Note: the PDK is modified. The flow below ran on ASAP7 with modified .lib files, in which the cells' delays, pin capacitances and power were randomly rescaled. The results are therefore not those of the original ASAP7. The other PDK files (.lef, .gds, wire RC) are unchanged.

--- config.mk ---
export PLATFORM = asap7
export DESIGN_NAME = imem_loader
export DESIGN_NICKNAME = d
export VERILOG_FILES = /design/src/rtl/imem_loader_pkg.sv /design/src/rtl/imem_loader_word_serializer.sv /design/src/rtl/imem_loader.sv
export SDC_FILE = /design/constraint.sdc
export NUM_CORES = 1
export LEC_CHECK = 0
export ABC_AREA = 1
export CORE_ASPECT_RATIO = 1.5
export CORE_UTILIZATION = 25
export CORNER = WC
export DETAILED_ROUTE_END_ITERATION = 10
export DONT_BUFFER_PORTS = 1
export GPL_ROUTABILITY_DRIVEN = 0
export HOLD_SLACK_MARGIN = 6.0
export PLACE_DENSITY = 0.43
export SYNTH_ARGS = -nofsm -noshare
export SYNTH_HDL_FRONTEND = slang
export SYNTH_HIERARCHICAL = 1
export SYNTH_MINIMUM_KEEP_SIZE = 0
export SYNTH_SLANG_ARGS = --single-unit
export WC_NLDM_LIB_FILES = /design/modified/asap7sc7p5t_AO_RVT_SS_nldm_211120.lib /design/modified/asap7sc7p5t_INVBUF_RVT_SS_nldm_220122.lib /design/modified/asap7sc7p5t_OA_RVT_SS_nldm_211120.lib /design/modified/asap7sc7p5t_SIMPLE_RVT_SS_nldm_211120.lib /design/modified/asap7sc7p5t_SEQ_RVT_SS_nldm_220123.lib
--- constraint.sdc ---
# times in ps, capacitances in fF
create_clock -name clk -period 1510 [get_ports clk]
set_input_delay 302 -clock clk [delete_from_list [all_inputs] [get_ports clk]]
set_output_delay 302 -clock clk [all_outputs]
set_load 10 [all_outputs]
--- src/rtl/imem_loader_pkg.sv ---
// Shared types and helpers for the instruction-memory loader: FSM states,
// error codes and the byte-lane selector used by the serializer.
package imem_loader_pkg;

    typedef enum logic [2:0] {
        ST_IDLE   = 3'd0,
        ST_LOAD   = 3'd1,
        ST_SER    = 3'd2,
        ST_RUN    = 3'd3,
        ST_DELAY  = 3'd4,
        ST_HALTED = 3'd5,
        ST_ERR    = 3'd6
    } state_e;

    localparam logic [1:0] ERR_NONE = 2'b00;
    localparam logic [1:0] ERR_OVF  = 2'b01;
    localparam logic [1:0] ERR_TMO  = 2'b10;

    // Widest instruction word the lane selector can handle.
    localparam int LANE_MAX_W = 512;

    // Byte idx of an nb-byte word in write order: lane idx in little-endian
    // order, or counted from the most significant byte in big-endian order.
    function automatic logic [7:0] byte_lane(input logic [LANE_MAX_W-1:0] word,
                                             input int nb,
                                             input int idx,
                                             input logic big_endian);
        int sel;
        sel = big_endian ? (nb - 1 - idx) : idx;
        return 8'(word >> (8 * sel));
    endfunction

endpackage

--- src/rtl/imem_loader_word_serializer.sv ---
// Takes one instruction word and emits it as consecutive byte writes,
// one per cycle, with registered write enable, address and data.
module word_serializer #(
    parameter int DATA_W     = 32,
    parameter int ADDR_W     = 32,
    parameter int BIG_ENDIAN = 0
) (
    input  logic              clk,
    input  logic              rst_n,
    input  logic              load,
    input  logic [DATA_W-1:0] word,
    input  logic [ADDR_W-1:0] base,
    output logic              we,
    output logic [ADDR_W-1:0] addr,
    output logic [7:0]        data,
    output logic              done
);
    import imem_loader_pkg::*;

    localparam int NB = DATA_W / 8;
    localparam int IDX_W = (NB > 1) ? $clog2(NB) : 1;
    localparam logic [IDX_W-1:0] LAST_IDX = IDX_W'(NB - 1);
    localparam logic BE = (BIG_ENDIAN != 0);

    logic [DATA_W-1:0] word_r;
    logic [IDX_W-1:0]  idx_r;
    logic              we_r;
    logic [ADDR_W-1:0] addr_r;
    logic [7:0]        data_r;
    logic              last_byte_s;

    assign last_byte_s = (idx_r == LAST_IDX);

    // Latch a word on load, then present one byte lane per cycle.
    always_ff @(posedge clk or negedge rst_n) begin
        if (!rst_n) begin
            word_r <= '0;
            idx_r  <= '0;
            we_r   <= 1'b0;
            addr_r <= '0;
            data_r <= 8'h00;
        end else if (load) begin
            word_r <= word;
            idx_r  <= '0;
            we_r   <= 1'b1;
            addr_r <= base;
            data_r <= byte_lane(LANE_MAX_W'(word), NB, 0, BE);
        end else if (we_r) begin
            if (last_byte_s) begin
                we_r <= 1'b0;
            end else begin
                idx_r  <= idx_r + IDX_W'(1);
                addr_r <= addr_r + ADDR_W'(1);
                data_r <= byte_lane(LANE_MAX_W'(word_r), NB, int'(idx_r) + 1, BE);
            end
        end else begin
            we_r <= 1'b0;
        end
    end

    assign we   = we_r;
    assign addr = addr_r;
    assign data = data_r;
    assign done = we_r & last_byte_s;

endmodule

--- src/rtl/imem_loader.sv ---
// Program loader and run controller: writes a word stream into byte memory,
// then lets the core run until its PC reaches the last loaded word or times out.
module imem_loader #(
    parameter int DATA_W     = 32,
    parameter int DEPTH      = 256,
    parameter int ADDR_W     = 32,
    parameter int BIG_ENDIAN = 0,
    parameter int HALT_DELAY = 1,
    parameter int MAX_CYCLES = 65535
) (
    input  logic                       clk,
    input  logic                       rst_n,
    input  logic                       start,
    input  logic                       in_valid,
    output logic                       in_ready,
    input  logic [DATA_W-1:0]          in_data,
    input  logic                       in_last,
    output logic                       mem_we,
    output logic [ADDR_W-1:0]          mem_addr,
    output logic [7:0]                 mem_wdata,
    input  logic [ADDR_W-1:0]          pc,
    output logic                       cpu_run,
    output logic                       halted,
    output logic                       error,
    output logic [1:0]                 err_code,
    output logic [$clog2(DEPTH+1)-1:0] word_count
);
    import imem_loader_pkg::*;

    localparam int NB    = DATA_W / 8;
    localparam int WC_W  = $clog2(DEPTH + 1);
    localparam int CNT_W = 32;

    state_e            state_r, state_d;
    logic [ADDR_W-1:0] base_r, base_d;
    logic [ADDR_W-1:0] halt_pc_r, halt_pc_d;
    logic [WC_W-1:0]   wc_r, wc_d;
    logic [CNT_W-1:0]  cnt_r, cnt_d;
    logic              last_r, last_d;
    logic [1:0]        err_code_r, err_code_d;
    logic              error_r, error_d;
    logic              halted_r, halted_d;
    logic              in_ready_r;
    logic              cpu_run_r;
    logic              ser_load_s;
    logic              ser_done_s;

    word_serializer #(
        .DATA_W     (DATA_W),
        .ADDR_W     (ADDR_W),
        .BIG_ENDIAN (BIG_ENDIAN)
    ) u_ser (
        .clk   (clk),
        .rst_n (rst_n),
        .load  (ser_load_s),
        .word  (in_data),
        .base  (base_r),
        .we    (mem_we),
        .addr  (mem_addr),
        .data  (mem_wdata),
        .done  (ser_done_s)
    );

    // Next-state and bookkeeping for load, run and halt sequencing.
    always_comb begin
        state_d    = state_r;
        base_d     = base_r;
        halt_pc_d  = halt_pc_r;
        wc_d       = wc_r;
        cnt_d      = cnt_r;
        last_d     = last_r;
        err_code_d = err_code_r;
        error_d    = error_r;
        halted_d   = halted_r;
        ser_load_s = 1'b0;
        case (state_r)
            ST_IDLE, ST_HALTED, ST_ERR: begin
                if (start) begin
                    state_d    = ST_LOAD;
                    base_d     = '0;
                    wc_d       = '0;
                    err_code_d = ERR_NONE;
                    error_d    = 1'b0;
                    halted_d   = 1'b0;
                end else begin
                    state_d = state_r;
                end
            end
            ST_LOAD: begin
                if (in_valid && in_ready_r) begin
                    ser_load_s = 1'b1;
                    last_d     = in_last;
                    state_d    = ST_SER;
                end else begin
                    state_d = ST_LOAD;
                end
            end
            ST_SER: begin
                if (ser_done_s) begin
                    wc_d   = wc_r + WC_W'(1);
                    base_d = base_r + ADDR_W'(NB);
                    if (last_r) begin
                        halt_pc_d = base_r;
                        cnt_d     = '0;
                        state_d   = ST_RUN;
                    end else if (wc_r + WC_W'(1) == WC_W'(DEPTH)) begin
                        // Stop before a word beyond DEPTH can be accepted.
                        state_d    = ST_ERR;
                        error_d    = 1'b1;
                        err_code_d = ERR_OVF;
                    end else begin
                        state_d = ST_LOAD;
                    end
                end else begin
                    state_d = ST_SER;
                end
            end
            ST_RUN: begin
                cnt_d = cnt_r + CNT_W'(1);
                if (pc == halt_pc_r) begin
                    if (HALT_DELAY == 0) begin
                        state_d  = ST_HALTED;
                        halted_d = 1'b1;
                    end else begin
                        state_d = ST_DELAY;
                        cnt_d   = CNT_W'(HALT_DELAY);
                    end
                end else if ((MAX_CYCLES != 0) && (cnt_r + CNT_W'(1) == CNT_W'(MAX_CYCLES))) begin
                    state_d    = ST_ERR;
                    error_d    = 1'b1;
                    err_code_d = ERR_TMO;
                end else begin
                    state_d = ST_RUN;
                end
            end
            ST_DELAY: begin
                if (cnt_r <= CNT_W'(1)) begin
                    state_d  = ST_HALTED;
                    halted_d = 1'b1;
                end else begin
                    cnt_d = cnt_r - CNT_W'(1);
                end
            end
            default: begin
                state_d = ST_IDLE;
            end
        endcase
    end

    // State, counters and output registers; handshake and run flags follow the next state.
    always_ff @(posedge clk or negedge rst_n) begin
        if (!rst_n) begin
            state_r    <= ST_IDLE;
            base_r     <= '0;
            halt_pc_r  <= '0;
            wc_r       <= '0;
            cnt_r      <= '0;
            last_r     <= 1'b0;
            err_code_r <= ERR_NONE;
            error_r    <= 1'b0;
            halted_r   <= 1'b0;
            in_ready_r <= 1'b0;
            cpu_run_r  <= 1'b0;
        end else begin
            state_r    <= state_d;
            base_r     <= base_d;
            halt_pc_r  <= halt_pc_d;
            wc_r       <= wc_d;
            cnt_r      <= cnt_d;
            last_r     <= last_d;
            err_code_r <= err_code_d;
            error_r    <= error_d;
            halted_r   <= halted_d;
            in_ready_r <= (state_d == ST_LOAD);
            cpu_run_r  <= (state_d == ST_RUN) || (state_d == ST_DELAY);
        end
    end

    assign in_ready   = in_ready_r;
    assign cpu_run    = cpu_run_r;
    assign halted     = halted_r;
    assign error      = error_r;
    assign err_code   = err_code_r;
    assign word_count = wc_r;

endmodule

--- asap7_excerpts/config.mk ---
# Some lines of asap7/config.mk
# A value set with ?= is a default, which the design's own settings replace.
export DONT_USE_CELLS          = *x1p*_ASAP7* *xp*_ASAP7*
export DONT_USE_CELLS          += SDF* ICG*
export PLACE_DENSITY ?= 0.60
export MIN_ROUTING_LAYER       ?= M2
export MIN_CLK_ROUTING_LAYER   ?= M4
export MAX_ROUTING_LAYER       ?= M7
--- asap7_excerpts/tech.lef ---
# Some lines of asap7/lef/asap7_tech_1x_201209.lef
LAYER M1
  TYPE ROUTING ;
  DIRECTION VERTICAL ;
  PITCH 0.036 ;
  WIDTH 0.018 ;
END M1
LAYER M2
  TYPE ROUTING ;
  DIRECTION HORIZONTAL ;
  WIDTH 0.018 ;
  PITCH 0.045 0.036 ;
END M2
LAYER M3
  TYPE ROUTING ;
  DIRECTION VERTICAL ;
  PITCH 0.036 ;
  WIDTH 0.018 ;
END M3
LAYER M4
  TYPE ROUTING ;
  DIRECTION HORIZONTAL ;
  PITCH 0.048 ;
  WIDTH 0.024 ;
END M4
LAYER M5
  TYPE ROUTING ;
  DIRECTION VERTICAL ;
  PITCH 0.048 ;
  WIDTH 0.024 ;
END M5
LAYER M6
  TYPE ROUTING ;
  DIRECTION HORIZONTAL ;
  PITCH 0.064 ;
  WIDTH 0.032 ;
END M6
LAYER M7
  TYPE ROUTING ;
  DIRECTION VERTICAL ;
  PITCH 0.064 ;
  WIDTH 0.032 ;
  TYPE ROUTING ;
  DIRECTION VERTICAL ;
END M7
# Some lines of asap7/lef/asap7sc7p5t_28_R_1x_220121a.lef
SITE asap7sc7p5t
  CLASS CORE ;
  SIZE 0.054 BY 0.270 ;
END asap7sc7p5t
--- asap7_excerpts/setRC.tcl ---
# Some lines of asap7/setRC.tcl
# kohm/um and fF/um, for estimates until the routed wires are extracted.
set_layer_rc -layer M2 -resistance 4.62311E-02 -capacitance 1.84542E-01
set_layer_rc -layer M3 -resistance 3.63251E-02 -capacitance 1.53955E-01
set_layer_rc -layer M4 -resistance 2.03083E-02 -capacitance 1.89434E-01
set_layer_rc -layer M5 -resistance 1.93005E-02 -capacitance 1.71593E-01
set_layer_rc -layer M6 -resistance 1.18619E-02 -capacitance 1.76146E-01
set_layer_rc -layer M7 -resistance 1.25311E-02 -capacitance 1.47030E-01
set_wire_rc -signal -resistance 3.23151E-02 -capacitance 1.73323E-01
set_wire_rc -clock -resistance 5.13971E-02 -capacitance 1.44549E-01
--- asap7_excerpts/modified/cells.lib ---
/* modified .lib (not the original values) */
/* Excerpt of the modified library that the flow read. It holds, for a selection of cell families,
   the type with the most total area after synthesis (run 1). It also covers part of the worst setup
   path after synthesis (run 1). Some of that path's arcs have their delay table, with only the
   index points near the path's slews and loads. Of an arc's conditions, only those that set its
   delay on the path are kept. The other tables are samples, cut to their first index points. All
   files have the units and conditions of the first. Other cells, attributes and tables are omitted.
   */
/* /design/modified/asap7sc7p5t_AO_RVT_SS_nldm_211120.lib (modified) */
library (asap7sc7p5t_AO_RVT_SS_nldm_211120) {
  delay_model : table_lookup;
  capacitive_load_unit (1,ff);
  leakage_power_unit : "1pW";
  time_unit : "1ps";
  voltage_unit : "1V";
  input_threshold_pct_fall : 50;
  input_threshold_pct_rise : 50;
  nom_voltage : 0.63;
  output_threshold_pct_fall : 50;
  output_threshold_pct_rise : 50;
  slew_lower_threshold_pct_fall : 10;
  slew_lower_threshold_pct_rise : 10;
  slew_upper_threshold_pct_fall : 90;
  slew_upper_threshold_pct_rise : 90;
  lu_table_template (delay_template_7x7_x1) {
    variable_1 : input_net_transition;
    variable_2 : total_output_net_capacitance;
  }
  cell (AO21x1_ASAP7_75t_R) {
    area : 0.08748;
    leakage_power () {
      value : 3494.3;
    }
    pin (Y) {
      direction : output;
      function : "(A1 * A2) + (B)";
    }
    pin (A1) {
      direction : input;
      capacitance : 0.44762;
    }
    pin (A2) {
      direction : input;
      capacitance : 0.459579;
    }
    pin (B) {
      direction : input;
      capacitance : 0.460353;
    }
  }
  cell (AOI21x1_ASAP7_75t_R) {
    area : 0.11664;
    pin (Y) {
      direction : output;
      function : "(!A1 * !B) + (!A2 * !B)";
      timing () {
        related_pin : "A1";
        timing_sense : negative_unate;
        timing_type : combinational;
        cell_rise (delay_template_7x7_x1) {
          index_1 ("10, 20");
          index_2 ("0.36, 0.72");
          values ( \
            "14.2921, 16.9663", \
            "16.7221, 19.5268" \
          );
        }
      }
    }
    pin (A1) {
      direction : input;
      capacitance : 0.895621;
    }
    pin (A2) {
      direction : input;
      capacitance : 0.770256;
    }
    pin (B) {
      direction : input;
      capacitance : 0.927724;
    }
  }
}
/* /design/modified/asap7sc7p5t_INVBUF_RVT_SS_nldm_220122.lib (modified) */
library (asap7sc7p5t_INVBUF_RVT_SS_nldm_211120) {
  lu_table_template (delay_template_7x7_x1) {
    variable_1 : input_net_transition;
    variable_2 : total_output_net_capacitance;
  }
  cell (BUFx2_ASAP7_75t_R) {
    area : 0.0729;
    leakage_power () {
      value : 4111.26;
    }
    pin (Y) {
      direction : output;
      function : "A";
      timing () {
        related_pin : "A";
        timing_sense : positive_unate;
        timing_type : combinational;
        cell_fall (delay_template_7x7_x1) {
          index_1 ("5, 10, 20, 40, 80");
          index_2 ("2.88, 5.76, 11.52");
          values ( \
            "26.5166, 32.9943, 44.8529", \
            "27.859, 34.3459, 46.2165", \
            "30.8377, 37.3159, 49.2075", \
            "36.6093, 43.0617, 54.83", \
            "45.9618, 52.6625, 64.6188" \
          );
        }
      }
    }
    pin (A) {
      direction : input;
      capacitance : 0.43559;
    }
  }
  cell (INVx1_ASAP7_75t_R) {
    area : 0.04374;
    leakage_power () {
      value : 1909.33;
    }
    pin (Y) {
      direction : output;
      function : "!A";
      timing () {
        related_pin : "A";
        timing_sense : negative_unate;
        timing_type : combinational;
        cell_rise (delay_template_7x7_x1) {
          index_1 ("5, 10");
          index_2 ("0.72, 1.44, 2.88");
          values ( \
            "11.4264, 16.8168, 27.4605", \
            "13.4613, 18.8889, 29.5448" \
          );
        }
      }
    }
    pin (A) {
      direction : input;
      capacitance : 0.613492;
    }
  }
}
/* /design/modified/asap7sc7p5t_OA_RVT_SS_nldm_211120.lib (modified) */
library (asap7sc7p5t_OA_RVT_SS_nldm_211120) {
  lu_table_template (delay_template_7x7_x1) {
    variable_1 : input_net_transition;
    variable_2 : total_output_net_capacitance;
  }
  cell (OA21x2_ASAP7_75t_R) {
    area : 0.10206;
    pin (Y) {
      direction : output;
      function : "(A1 * B) + (A2 * B)";
      timing () {
        related_pin : "A2";
        timing_sense : positive_unate;
        timing_type : combinational;
        cell_fall (delay_template_7x7_x1) {
          index_1 ("10, 20, 40");
          index_2 ("1.44, 2.88, 5.76");
          values ( \
            "28.5087, 32.5323, 39.136", \
            "30.5879, 34.6153, 41.2142", \
            "35.3014, 39.3086, 45.7252" \
          );
        }
      }
    }
    pin (A1) {
      direction : input;
      capacitance : 0.364234;
    }
    pin (A2) {
      direction : input;
      capacitance : 0.385476;
    }
    pin (B) {
      direction : input;
      capacitance : 0.377442;
    }
  }
  cell (OAI21x1_ASAP7_75t_R) {
    area : 0.11664;
    leakage_power () {
      value : 3856.6;
    }
    pin (Y) {
      direction : output;
      function : "(!A1 * !A2) + (!B)";
    }
    pin (A1) {
      direction : input;
      capacitance : 0.73005;
    }
    pin (A2) {
      direction : input;
      capacitance : 0.620801;
    }
    pin (B) {
      direction : input;
      capacitance : 0.828968;
    }
  }
}
/* /design/modified/asap7sc7p5t_SIMPLE_RVT_SS_nldm_211120.lib (modified) */
library (asap7sc7p5t_SIMPLE_RVT_SS_nldm_211120) {
  lu_table_template (delay_template_7x7_x1) {
    variable_1 : input_net_transition;
    variable_2 : total_output_net_capacitance;
  }
  power_lut_template (power_template_7x7_x1) {
    variable_1 : input_transition_time;
    variable_2 : total_output_net_capacitance;
  }
  cell (AND3x1_ASAP7_75t_R) {
    area : 0.08748;
    leakage_power () {
      value : 3573.49;
    }
    pin (Y) {
      direction : output;
      function : "(A * B * C)";
      timing () {
        related_pin : "A";
        timing_sense : positive_unate;
        timing_type : combinational;
        cell_rise (delay_template_7x7_x1) {
          index_1 ("5, 10");
          index_2 ("0.72, 1.44, 2.88");
          values ( \
            "44.3373, 52.4029, 66.3955", \
            "46.0109, 54.029, 68.0616" \
          );
        }
      }
    }
    pin (A) {
      direction : input;
      capacitance : 0.510261;
    }
    pin (B) {
      direction : input;
      capacitance : 0.475354;
    }
    pin (C) {
      direction : input;
      capacitance : 0.474619;
    }
  }
  cell (MAJx2_ASAP7_75t_R) {
    area : 0.13122;
    leakage_power () {
      value : 7480.01;
    }
    pin (Y) {
      direction : output;
      function : "(A * B) + (A * C) + (B * C)";
      timing () {
        related_pin : "A";
        timing_sense : positive_unate;
        timing_type : combinational;
        cell_rise (delay_template_7x7_x1) {
          index_1 ("5, 10");
          index_2 ("1.44, 2.88");
          values ( \
            "32.9784, 39.1035", \
            "34.5648, 40.6728" \
          );
        }
      }
    }
    pin (A) {
      direction : input;
      capacitance : 0.528086;
    }
    pin (B) {
      direction : input;
      capacitance : 0.993918;
    }
    pin (C) {
      direction : input;
      capacitance : 0.83849;
    }
  }
  cell (NAND2x1_ASAP7_75t_R) {
    area : 0.08748;
    leakage_power () {
      value : 2009.2;
    }
    pin (Y) {
      direction : output;
      function : "(!A) + (!B)";
      timing () {
        related_pin : "A";
        timing_sense : negative_unate;
        timing_type : combinational;
        cell_rise (delay_template_7x7_x1) {
          index_1 ("5, 10, 20");
          index_2 ("0.72, 1.44, 2.88, 5.76");
          values ( \
            "13.5866, 17.8947, 26.3294, 43.0126", \
            "15.079, 19.4241, 27.8938, 44.5478", \
            "18.29, 22.6087, 31.0787, 47.8212" \
          );
        }
      }
      internal_power () {
        related_pin : "B";
        rise_power (power_template_7x7_x1) {
          index_1 ("5, 10, 20");
          index_2 ("0.72, 1.44, 2.88");
          values ( \
            "0.260121, 0.268257, 0.274176", \
            "0.249438, 0.259626, 0.266682", \
            "0.241142, 0.246637, 0.256924" \
          );
        }
      }
    }
    pin (A) {
      direction : input;
      capacitance : 0.684425;
    }
    pin (B) {
      direction : input;
      capacitance : 0.684089;
    }
  }
  cell (NOR2x1_ASAP7_75t_R) {
    area : 0.08748;
    leakage_power () {
      value : 3394.85;
    }
    pin (Y) {
      direction : output;
      function : "(!A * !B)";
      timing () {
        related_pin : "A";
        timing_sense : negative_unate;
        timing_type : combinational;
        cell_fall (delay_template_7x7_x1) {
          index_1 ("10, 20, 40");
          index_2 ("0.72, 1.44, 2.88, 5.76, 11.52");
          values ( \
            "10.4293, 13.2398, 18.6706, 29.3668, 50.5372", \
            "13.2284, 16.0497, 21.4727, 32.1884, 53.4583", \
            "17.9806, 21.5421, 27.3298, 37.8972, 59.1964" \
          );
        }
      }
      internal_power () {
        related_pin : "B";
        rise_power (power_template_7x7_x1) {
          index_1 ("5, 10, 20");
          index_2 ("0.72, 1.44, 2.88");
          values ( \
            "0.300826, 0.305204, 0.307608", \
            "0.29276, 0.298012, 0.302405", \
            "0.286254, 0.290526, 0.297084" \
          );
        }
      }
    }
    pin (A) {
      direction : input;
      capacitance : 0.761566;
    }
    pin (B) {
      direction : input;
      capacitance : 0.77408;
    }
  }
  cell (OR3x1_ASAP7_75t_R) {
    area : 0.08748;
    leakage_power () {
      value : 3208.65;
    }
    pin (Y) {
      direction : output;
      function : "(A) + (B) + (C)";
      timing () {
        related_pin : "A";
        timing_sense : positive_unate;
        timing_type : combinational;
        cell_fall (delay_template_7x7_x1) {
          index_1 ("20, 40");
          index_2 ("0.72, 1.44");
          values ( \
            "32.42, 36.5638", \
            "36.5778, 40.6958" \
          );
        }
      }
    }
    pin (A) {
      direction : input;
      capacitance : 0.466802;
    }
    pin (B) {
      direction : input;
      capacitance : 0.434268;
    }
    pin (C) {
      direction : input;
      capacitance : 0.43471;
    }
  }
  cell (TIEHIx1_ASAP7_75t_R) {
    area : 0.04374;
    leakage_power () {
      value : 2.2119;
    }
    pin (H) {
      direction : output;
      function : "1";
    }
  }
  cell (XOR2x2_ASAP7_75t_R) {
    area : 0.16038;
    leakage_power () {
      value : 9578.35;
    }
    pin (Y) {
      direction : output;
      function : "(A * !B) + (!A * B)";
      timing () {
        related_pin : "B";
        timing_sense : positive_unate;
        timing_type : combinational;
        when : "!A";
        cell_fall (delay_template_7x7_x1) {
          index_1 ("5, 10");
          index_2 ("1.44, 2.88");
          values ( \
            "34.8592, 39.6951", \
            "36.0266, 40.8696" \
          );
        }
      }
    }
    pin (A) {
      direction : input;
      capacitance : 0.906563;
    }
    pin (B) {
      direction : input;
      capacitance : 0.964237;
    }
  }
}
/* /design/modified/asap7sc7p5t_SEQ_RVT_SS_nldm_220123.lib (modified) */
library (asap7sc7p5t_SEQ_RVT_SS_nldm_220123) {
  lu_table_template (delay_template_7x7) {
    variable_1 : input_net_transition;
    variable_2 : total_output_net_capacitance;
  }
  power_lut_template (passive_power_template_7x1) {
    variable_1 : input_transition_time;
  }
  cell (DFFASRHQNx1_ASAP7_75t_R) {
    area : 0.37908;
    leakage_power () {
      value : 6567.2;
    }
    pin (QN) {
      direction : output;
      function : "IQN";
      timing () {
        related_pin : "CLK";
        timing_sense : non_unate;
        timing_type : rising_edge;
        cell_rise (delay_template_7x7) {
          index_1 ("5, 10");
          index_2 ("0.72, 1.44, 2.88");
          values ( \
            "92.7557, 102.757, 119.34", \
            "95.0213, 105.04, 121.619" \
          );
        }
      }
    }
    pin (CLK) {
      direction : input;
      capacitance : 0.364545;
      internal_power () {
        when : "(!D * !RESETN * !SETN * !QN)";
        rise_power (passive_power_template_7x1) {
          index_1 ("5, 10");
          values ( \
            "0.210145, 0.208589" \
          );
        }
      }
    }
    pin (D) {
      direction : input;
      capacitance : 0.443361;
    }
    pin (RESETN) {
      direction : input;
      capacitance : 0.591381;
    }
    pin (SETN) {
      direction : input;
      capacitance : 0.862184;
    }
    ff (IQN,IQNN) {
      clear : "!SETN";
      clocked_on : "CLK";
      next_state : "!D";
      preset : "!RESETN";
    }
  }
}
# results with the modified .lib
# Use of the excerpt's cells after synthesis (run 1)
synth_cell_usage:
  columns: ["cell", "n", "total_area_um2"]
  rows:
  - ["DFFASRHQNx1", 178, 67.476]
  - ["NOR2x1", 237, 20.733]
  - ["NAND2x1", 215, 18.808]
  - ["OAI21x1", 127, 14.813]
  - ["OA21x2", 76, 7.757]
  - ["INVx1", 170, 7.436]
  - ["XOR2x2", 44, 7.057]
  - ["AO21x1", 77, 6.736]
  - ["BUFx2", 85, 6.196]
  - ["OR3x1", 54, 4.724]
  - ["AOI21x1", 21, 2.449]
  - ["AND3x1", 12, 1.050]
  - ["MAJx2", 1, 0.131]
  - ["TIEHIx1", 2, 0.087]
  - ["types not in the excerpt (27)", 266, 33.607]
  - ["all cells", 1565, 199.061]

# Slew, load and delay along the worst setup path after synthesis (run 1)
# OpenSTA, ideal clock, no wires.
synth_path_start:
  path_type: "input-to-reg"
  input_arrival_ps: 302.0
synth_path_arcs:
  columns: ["cell", "pins", "edges", "input_slew_ps", "fanout", "output_load_fF", "arc_delay_ps", "t_out_ps"]
  rows:
  - ["XOR2x2", "B -> Y", "fall -> fall", 0.0, 2, 1.32, 33.3, 335.3]
  - ["NAND2x1", "A -> Y", "fall -> rise", 16.5, 1, 0.43, 15.4, 350.7]
  - ["OR3x1", "B -> Y", "rise -> rise", 16.0, 1, 0.74, 18.0, 368.7]
  - ["NOR2x1", "A -> Y", "rise -> fall", 12.2, 1, 0.66, 10.8, 379.5]
  - ["NAND2x1", "A -> Y", "fall -> rise", 11.3, 2, 1.68, 21.3, 400.7]
  - ["NOR2x1", "A -> Y", "rise -> fall", 31.0, 6, 2.95, 24.9, 425.7]
  - ["OR3x1", "A -> Y", "fall -> fall", 30.0, 1, 0.44, 32.9, 458.6]
  - ["BUFx2", "A -> Y", "fall -> fall", 12.4, 10, 5.95, 35.4, 494.0]
  - ["BUFx2", "A -> Y", "fall -> fall", 29.9, 10, 5.10, 38.7, 532.7]
  - ["OA21x2", "A2 -> Y", "fall -> fall", 26.6, 1, 0.90, 30.6, 563.3]
  - ["AOI21x1", "A1 -> Y", "fall -> rise", 11.6, 1, 0.44, 15.3, 578.6]
synth_path_end:
  arrival_time_ps: 578.6
  required_time_ps: 1464.4
  setup_slack_ps: 885.8

# results with the modified .lib
==> results of run 1 <==
==> cells by family (layout without fill, tap and decap cells) <==
group,Yosys count,after routing,share of synthesized area (%)
buf+inv,314,244,9.514
other cells,3,180,0.06592
fa+ha+maj,1,1,0.06592
flops,178,178,33.90
compound gates,378,378,21.33
simple gates,644,644,31.33
xor+xnor,47,47,3.794
==> worst min path at each step <==
stage / to / slack (ps)
2_1_floorplan: halted / 86
3_3_place_gp: halted / 93
3_5_place_dp: halted / 94
4_1_cts: halted / 94
5_1_grt: halted / 96
6_report: halted / 92
==> sequential cells by signal (all words and copies together) (netlist names) <==
signal	cells
u_ser/data	8
state_r	3
error	1
cnt_r	32
base_r	30
u_ser/addr	32
err_code	2
word_count	9
u_ser/we	1
halted	1
u_ser/word_r	24
cpu_run	1
last_r	1
halt_pc_r	30
u_ser/idx_r	2
in_ready	1
==> layer usage <==
metal | vias up | track usage (%) | share of wire [%]
M1 | 5035 | - | -
M4 | 65 | 3.489 | 9.2
M7 | - | 0 | 0
M2 | 7678 | 13.67 | 35
M5 | 0 | 1.970 | 3.0
M6 | 0 | 0 | 0
M3 | 480 | 15.43 | 53
==> per-stage QoR <==
step | util [%] | instances
floorplan | - | 1742
global placement | 26.06 | 1894
detailed placement | 26.06 | 1894
CTS | 26.96 | 1926
global route | 26.96 | 1926
finish | 26.96 | 1926
==> worst max-delay path: cells and delay by family (launching register included) <==
kind	cells	cell delay [ps]
and+or+nand+nor	6	317
buffers and inverters	3	238
DFF	1	201
AOI/OAI and AO/OA	2	62
==> layout by cell type (no fill, tap or decap), types with 12 or more instances in the layout <==
| cell | netlist | final |
|---|---|---|
| NOR3x1 | 29 | 29 |
| XOR2x2 | 44 | 44 |
| NAND2x2 | 16 | 16 |
| NOR2x2 | 13 | 13 |
| AND3x1 | 12 | 12 |
| NOR2x1 | 237 | 237 |
| TIEHIx1 | 2 | 178 |
| NAND2x1 | 215 | 215 |
| OAI21x1 | 127 | 127 |
| INVx2 | 28 | 34 |
| DFFASRHQNx1 | 178 | 178 |
| OA21x2 | 76 | 76 |
| NAND3x1 | 24 | 24 |
| OR3x1 | 54 | 54 |
| AOI21x1 | 21 | 21 |
| AO22x1 | 14 | 14 |
| INVx1 | 170 | 169 |
| AO21x1 | 77 | 77 |
| AOI22x1 | 23 | 23 |
| OAI22x1 | 15 | 15 |
| BUFx16f | 0 | 16 |
==> final cells by class <==
cell class                      instances  share of cell area (%)
Clock buffer                           23                   3.064
Clock inverter                          9                  0.2948
Inverter                              205                   4.545
Multi-Input combinational cell       1070                   52.90
Sequential cell                       178                   31.72
Tap cell                              254                   3.482
Tie cell                              180                   3.702
Timing Repair Buffer                    7                  0.2879
==> power groups by stage <==
stage	Combinational [mW]	Clock, mW	Sequential, mW
2_1_floorplan	0.0586	0	0.0919
3_3_place_gp	0.0579	0	0.0944
3_5_place_dp	0.0582	0	0.0945
4_1_cts	0.0582	0.150	0.0933
5_1_grt	0.0604	0.154	0.0937
6_report	0.0576	0.147	0.0932
==> flow_metrics.env, run 1 <==
export IMPL_routedWlPerCell_um=2.753
export IMPL_num_vias=13260
export IMPL_yosys_top_cells_count="NOR2x1, NAND2x1, DFFASRHQNx1"
export IMPL_clk_pin_slew_ps=15
export IMPL_slew_headroom_pct=0.9311
export IMPL_rows=127
export IMPL_syn_area_um2=199.1
export IMPL_skew_ps=9.108
export IMPL_cts_buffer_depth=2
export IMPL_crit_chain="NOR2x1 > AND2x2 > INVx1 > NOR2x1 > NAND2x2 > BUFx3 > AND2x2 > NOR2x2 > INVx2 > AOI21x1 > OAI22x1"
export IMPL_drc=0
export IMPL_worst_pin_slew_ps=317.0
export IMPL_cts_resized=0
export IMPL_p_per_area_nw_per_um2=1401
export IMPL_maxCapViolCount=0
export IMPL_area_delta_synth_final_pct=6.848
export IMPL_rsz0062_at_grt="false"
export IMPL_grt_overflow_total=0
export IMPL_antennaDiodeCount=0
export IMPL_yosys_cell_count_top_type="NOR2x1"
export IMPL_wl_m4_um=487
export IMPL_whs_ps=91.94
export IMPL_p_total_uw=297.9
export IMPL_h_tree_depth=4
export IMPL_ys_seq_area_share_pct=33.90
export IMPL_setup_tns_ps=0
export IMPL_synthArstFlopShare_pct=100.0
export IMPL_worstHoldStart="halted"
export IMPL_die_width_um=25.04
export IMPL_worstSetupStartpointType="flip-flop"
export IMPL_grt_pass1_vias=12470
export IMPL_wl_m2_mm=1.849
export IMPL_synth_top_area_share_pct=33.90
export IMPL_p_switching_uw=84.11
export IMPL_place_ws_ps=615.4
export IMPL_n_fill_cell=3651
export IMPL_totalWireLength_mm=5.302
export IMPL_worst_slack_ps=629.9
export IMPL_core_area_um2=788.8
export IMPL_first_pass_iters=4
export IMPL_worstSetupPathType="reg2reg"
export IMPL_clk_latency_ps=93
export IMPL_ys_seq_elements=178
export IMPL_vias_per_cell=6.884
export IMPL_setup_viol=0
export IMPL_ys_flop_type="DFFASRHQNx1"
export IMPL_p_int_uw=209.0
export IMPL_synth_area_leaders="DFFASRHQNx1, NOR2x1, NAND2x1"
export IMPL_final_cell_area_um2=212.7
export IMPL_grt_max_degree=179
export IMPL_cp_required_ps=1552
export IMPL_hold_violations=0
export IMPL_seqPwrFrac_pct=31.3
export IMPL_multiInputGateArea_um2=112.5
export IMPL_finalCritPeriodShare_pct=58.28
export IMPL_io_pins=125
export IMPL_numCtsBuffers=17
export IMPL_critPathCaptureType="flip-flop"
export IMPL_cp_slowest_cell="DFFASRHQNx1"
export IMPL_hp_class="reg2reg"
export IMPL_crit_fanout=61
export IMPL_finalCriticalPeriod_ps=880.1
export IMPL_cts_setup_buffers=0
export IMPL_r2r_start="u_ser/idx_r[0]"
export IMPL_switching_share_pct=28.23
export IMPL_syn_avg_cell_area_um2=0.1272
export IMPL_cts_root_buf="BUFx8"
export IMPL_antenna_left=0
export IMPL_dp_hpwl_mm=4.165
export IMPL_cts_sinks=178
export IMPL_cts_tree="built"
export IMPL_cp_data_arrival_time_ps=922
export IMPL_slowest_delay_ps=201
export IMPL_placed_area_um2=205.5
export IMPL_rr_worst_depth=11
export IMPL_drive_gt1_share_pct=15.67
export IMPL_endpoint="cnt_r[20]"
export IMPL_die_area_um2=915.4
export IMPL_route_m3_wl_mm=2.805
export IMPL_grt_pass1_wl_mm=7.763
export IMPL_ir_drop_mv=0.7396
export IMPL_numPortBuffers=0
export IMPL_status="complete, no violations"
export IMPL_critPathLaunch="u_ser/idx_r[0]"
export IMPL_synth_distinct_cells=41
export IMPL_max_freq_mhz=1136
export IMPL_power_leakage_nw=4753
export IMPL_regArea_um2=67.48
export IMPL_power_share_clock_pct=49.4
export IMPL_synth_cells=1565
export IMPL_final_nets=1728
export IMPL_reg2reg_slack_ps=630
export IMPL_ys_warn_count=33
export IMPL_pwr_share_comb_pct=19.3
export IMPL_yosysTopAreaCell="DFFASRHQNx1"
export IMPL_grt_usage_pct=7.120
export IMPL_hold_depth=1
export IMPL_die_h_um=36.56
export IMPL_initial_core_util_pct=25.24
export IMPL_drt_iter0_markers=192
export IMPL_r2r_end="cnt_r[20]"
export IMPL_drv_slew=0
export IMPL_cts_hold_buf=0
(Power assumes the default switching activity.)
==> run 2, diff against run 1 <==
--- a/config.mk
+++ b/config.mk
@@ -13,7 +13,7 @@
 export DONT_BUFFER_PORTS = 1
 export GPL_ROUTABILITY_DRIVEN = 0
 export HOLD_SLACK_MARGIN = 6.0
-export PLACE_DENSITY = 0.43
+export PLACE_DENSITY = 0.44
 export SYNTH_ARGS = -nofsm -noshare
 export SYNTH_HDL_FRONTEND = slang
 export SYNTH_HIERARCHICAL = 1
==> constraint.sdc (replaced) <==
# times in ps, capacitances in fF
create_clock -name clk -period 790 [get_ports clk]
set_input_delay 158 -clock clk [delete_from_list [all_inputs] [get_ports clk]]
set_output_delay 158 -clock clk [all_outputs]
set_load 10 [all_outputs]
# results with the modified .lib
==> flow_metrics.env, run 2 (same netlist as run 1, synthesis figures left out) <==
export IMPL_status="complete, but fails checks"
export IMPL_violations="max-slew violations"
export IMPL_drive_gt1_share_pct=15.82
export IMPL_ir_drop_mv=1.482
export IMPL_worstSetupStartpointType="flip-flop"
export IMPL_die_area_um2=915.4
export IMPL_drc=0
export IMPL_cp_common_cell="INVx2"
export IMPL_multiInputGateArea_um2=112.5
export IMPL_cp_required_ps=839
export IMPL_maxCapViolCount=0
export IMPL_p_switching_uw=155.8
export IMPL_cts_tree="built"
export IMPL_cp_top_family="simple AND/OR/NAND/NOR gates"
export IMPL_setup_tns_ps=0
export IMPL_grt_max_degree=179
export IMPL_worst_pin_slew_ps=342.0
export IMPL_final_common_cell="NOR2x1"
export IMPL_io_pins=125
export IMPL_die_width_um=25.04
export IMPL_finalCriticalPeriod_ps=653.5
export IMPL_cts_setup_buffers=0
export IMPL_vias_per_cell=6.879
export IMPL_totalWireLength_mm=5.204
export IMPL_core_area_um2=788.8
export IMPL_setup_viol=0
export IMPL_dp_hpwl_mm=4.091
export IMPL_pwr_share_comb_pct=20.4
export IMPL_switching_share_pct=28.19
export IMPL_fin_util_pct=27.01
export IMPL_crit_fanout=20
export IMPL_num_vias=13270
export IMPL_die_h_um=36.56
export IMPL_grt_use_m3_pct=14.88
export IMPL_grt_overflow_total=0
export IMPL_drt_iter0_markers=266
export IMPL_h_tree_depth=4
export IMPL_power_leakage_nw=4779
export IMPL_clk_pin_slew_ps=14
export IMPL_cp_slowest_cell="DFFASRHQNx1"
export IMPL_rows=127
export IMPL_routedWlPerCell_um=2.698
export IMPL_max_freq_mhz=1530
export IMPL_drv_slew=34
export IMPL_regArea_um2=67.48
export IMPL_grtUsagem2_pct=13.89
export IMPL_gr_usage_m4_pct=3.207
export IMPL_initial_core_util_pct=25.24
export IMPL_power_share_clock_pct=47.9
export IMPL_rsz0062_at_grt="false"
export IMPL_grt_usage_pct=6.941
export IMPL_cts_sinks=178
export IMPL_grt_pass1_vias=12260
export IMPL_n_fill_cell=3636
export IMPL_hold_violations=0
export IMPL_p_per_area_nw_per_um2=2594
export IMPL_grt_pass1_wl_mm=7.574
export IMPL_slew_headroom_pct=-6.881
export IMPL_whs_ps=34.66
export IMPL_antenna_left=0
export IMPL_clk_latency_ps=93
export IMPL_area_delta_synth_final_pct=7.039
export IMPL_cts_resized=0
export IMPL_cts_root_buf="BUFx8"
export IMPL_worstSetupPathType="reg2reg"
export IMPL_busiest_layer="M3"
export IMPL_seqPwrFrac_pct=31.7
export IMPL_numPortBuffers=0
export IMPL_crit_chain="INVx2 > NAND2x1 > NOR2x2 > INVx3 > NOR2x1 > INVx2 > NAND2x2 > INVx2 > NOR2x2 > INVx2 > OR3x1 > AO21x1 > NOR2x1"
export IMPL_final_nets=1733
export IMPL_crit_buf_inv=5
export IMPL_skew_ps=8.309
export IMPL_cp_data_arrival_time_ps=703
export IMPL_cts_hold_buf=0
export IMPL_final_cell_mix="NOR2x1, NAND2x1, DFFASRHQNx1, TIEHIx1, INVx1"
export IMPL_finalCritPeriodShare_pct=82.72
export IMPL_first_pass_iters=4
export IMPL_antennaDiodeCount=0
export IMPL_p_int_uw=392.1
export IMPL_numCtsBuffers=17
export IMPL_hp_class="in2async"
export IMPL_critPathCaptureType="flip-flop"
export IMPL_cts_buffer_depth=2
export IMPL_slowest_delay_ps=140
run 2: cell types whose count changed in the layout (fill, tap and decap cells not counted), moves of 2 or more:
cell     before  now
BUFx12f       3    1
BUFx3         7   10
INVx4         4    2
BUFx2         1    4
run 2: power by group through the flow:
| stage | clock (mW) | sequential, mW | combinational, mW |
|---|---|---|---|
| floorplan | 0 | 0.175 | 0.108 |
| global placement | 0 | 0.177 | 0.111 |
| detailed placement | 0 | 0.177 | 0.111 |
| CTS | 0.270 | 0.175 | 0.111 |
| global route | 0.277 | 0.176 | 0.119 |
| finish | 0.265 | 0.175 | 0.113 |
run 2: per-layer routing:
metal  share of wire (%)  routed length [um]  vias up
M7                     0                   0        -
M6                     0                   0        0
M2                    37                1928     7708
M5                   2.5                 128        0
M1                     -                   -     5042
M4                   8.2                 426       63
M3                    52                2722      456
run 2: final timing paths:
| check | start | to | slack, ps | cells after the start |
|---|---|---|---|---|
| hold reg to reg | halted | halted | 90 | 1 |
| hold / removal | rst_n | halt_pc_r[22] | 35 | 0 |
| max in group asynchronous | rst_n | cnt_r[11] | 563 | 1 |
| setup reg to reg | state_r[1] | base_r[13] | 136 | 13 |
| setup / recovery | state_r[1] | base_r[13] | 136 | 13 |
| min in group clk | in_data[14] | u_ser/word_r[14] | 70 | 1 |
run 2: cell type report:
type | instances | area share, %
clock buffer | 25 | 2.997
sequential | 178 | 31.67
clock inverter | 5 | 0.1369
timing repair buffer | 12 | 0.6843
tap | 254 | 3.476
inverter | 205 | 4.537
tie | 180 | 3.695
multi-input combinational | 1070 | 52.81
run 2: per-stage QoR:
| step | std cells | total power [mW] | worst slack, ps | cell area, um2 |
|---|---|---|---|---|
| after global routing | 1929 | 0.5717 | 96.36 | 213.1 |
| after global placement | 1898 | 0.2877 | 152.1 | 206.0 |
| final | 1929 | 0.5526 | 136.5 | 213.1 |
| after detailed placement | 1898 | 0.2882 | 137.8 | 206.0 |
| after CTS | 1928 | 0.5562 | 131.0 | 212.6 |
| after floorplan | 1742 | 0.2831 | 262.1 | 206.8 |
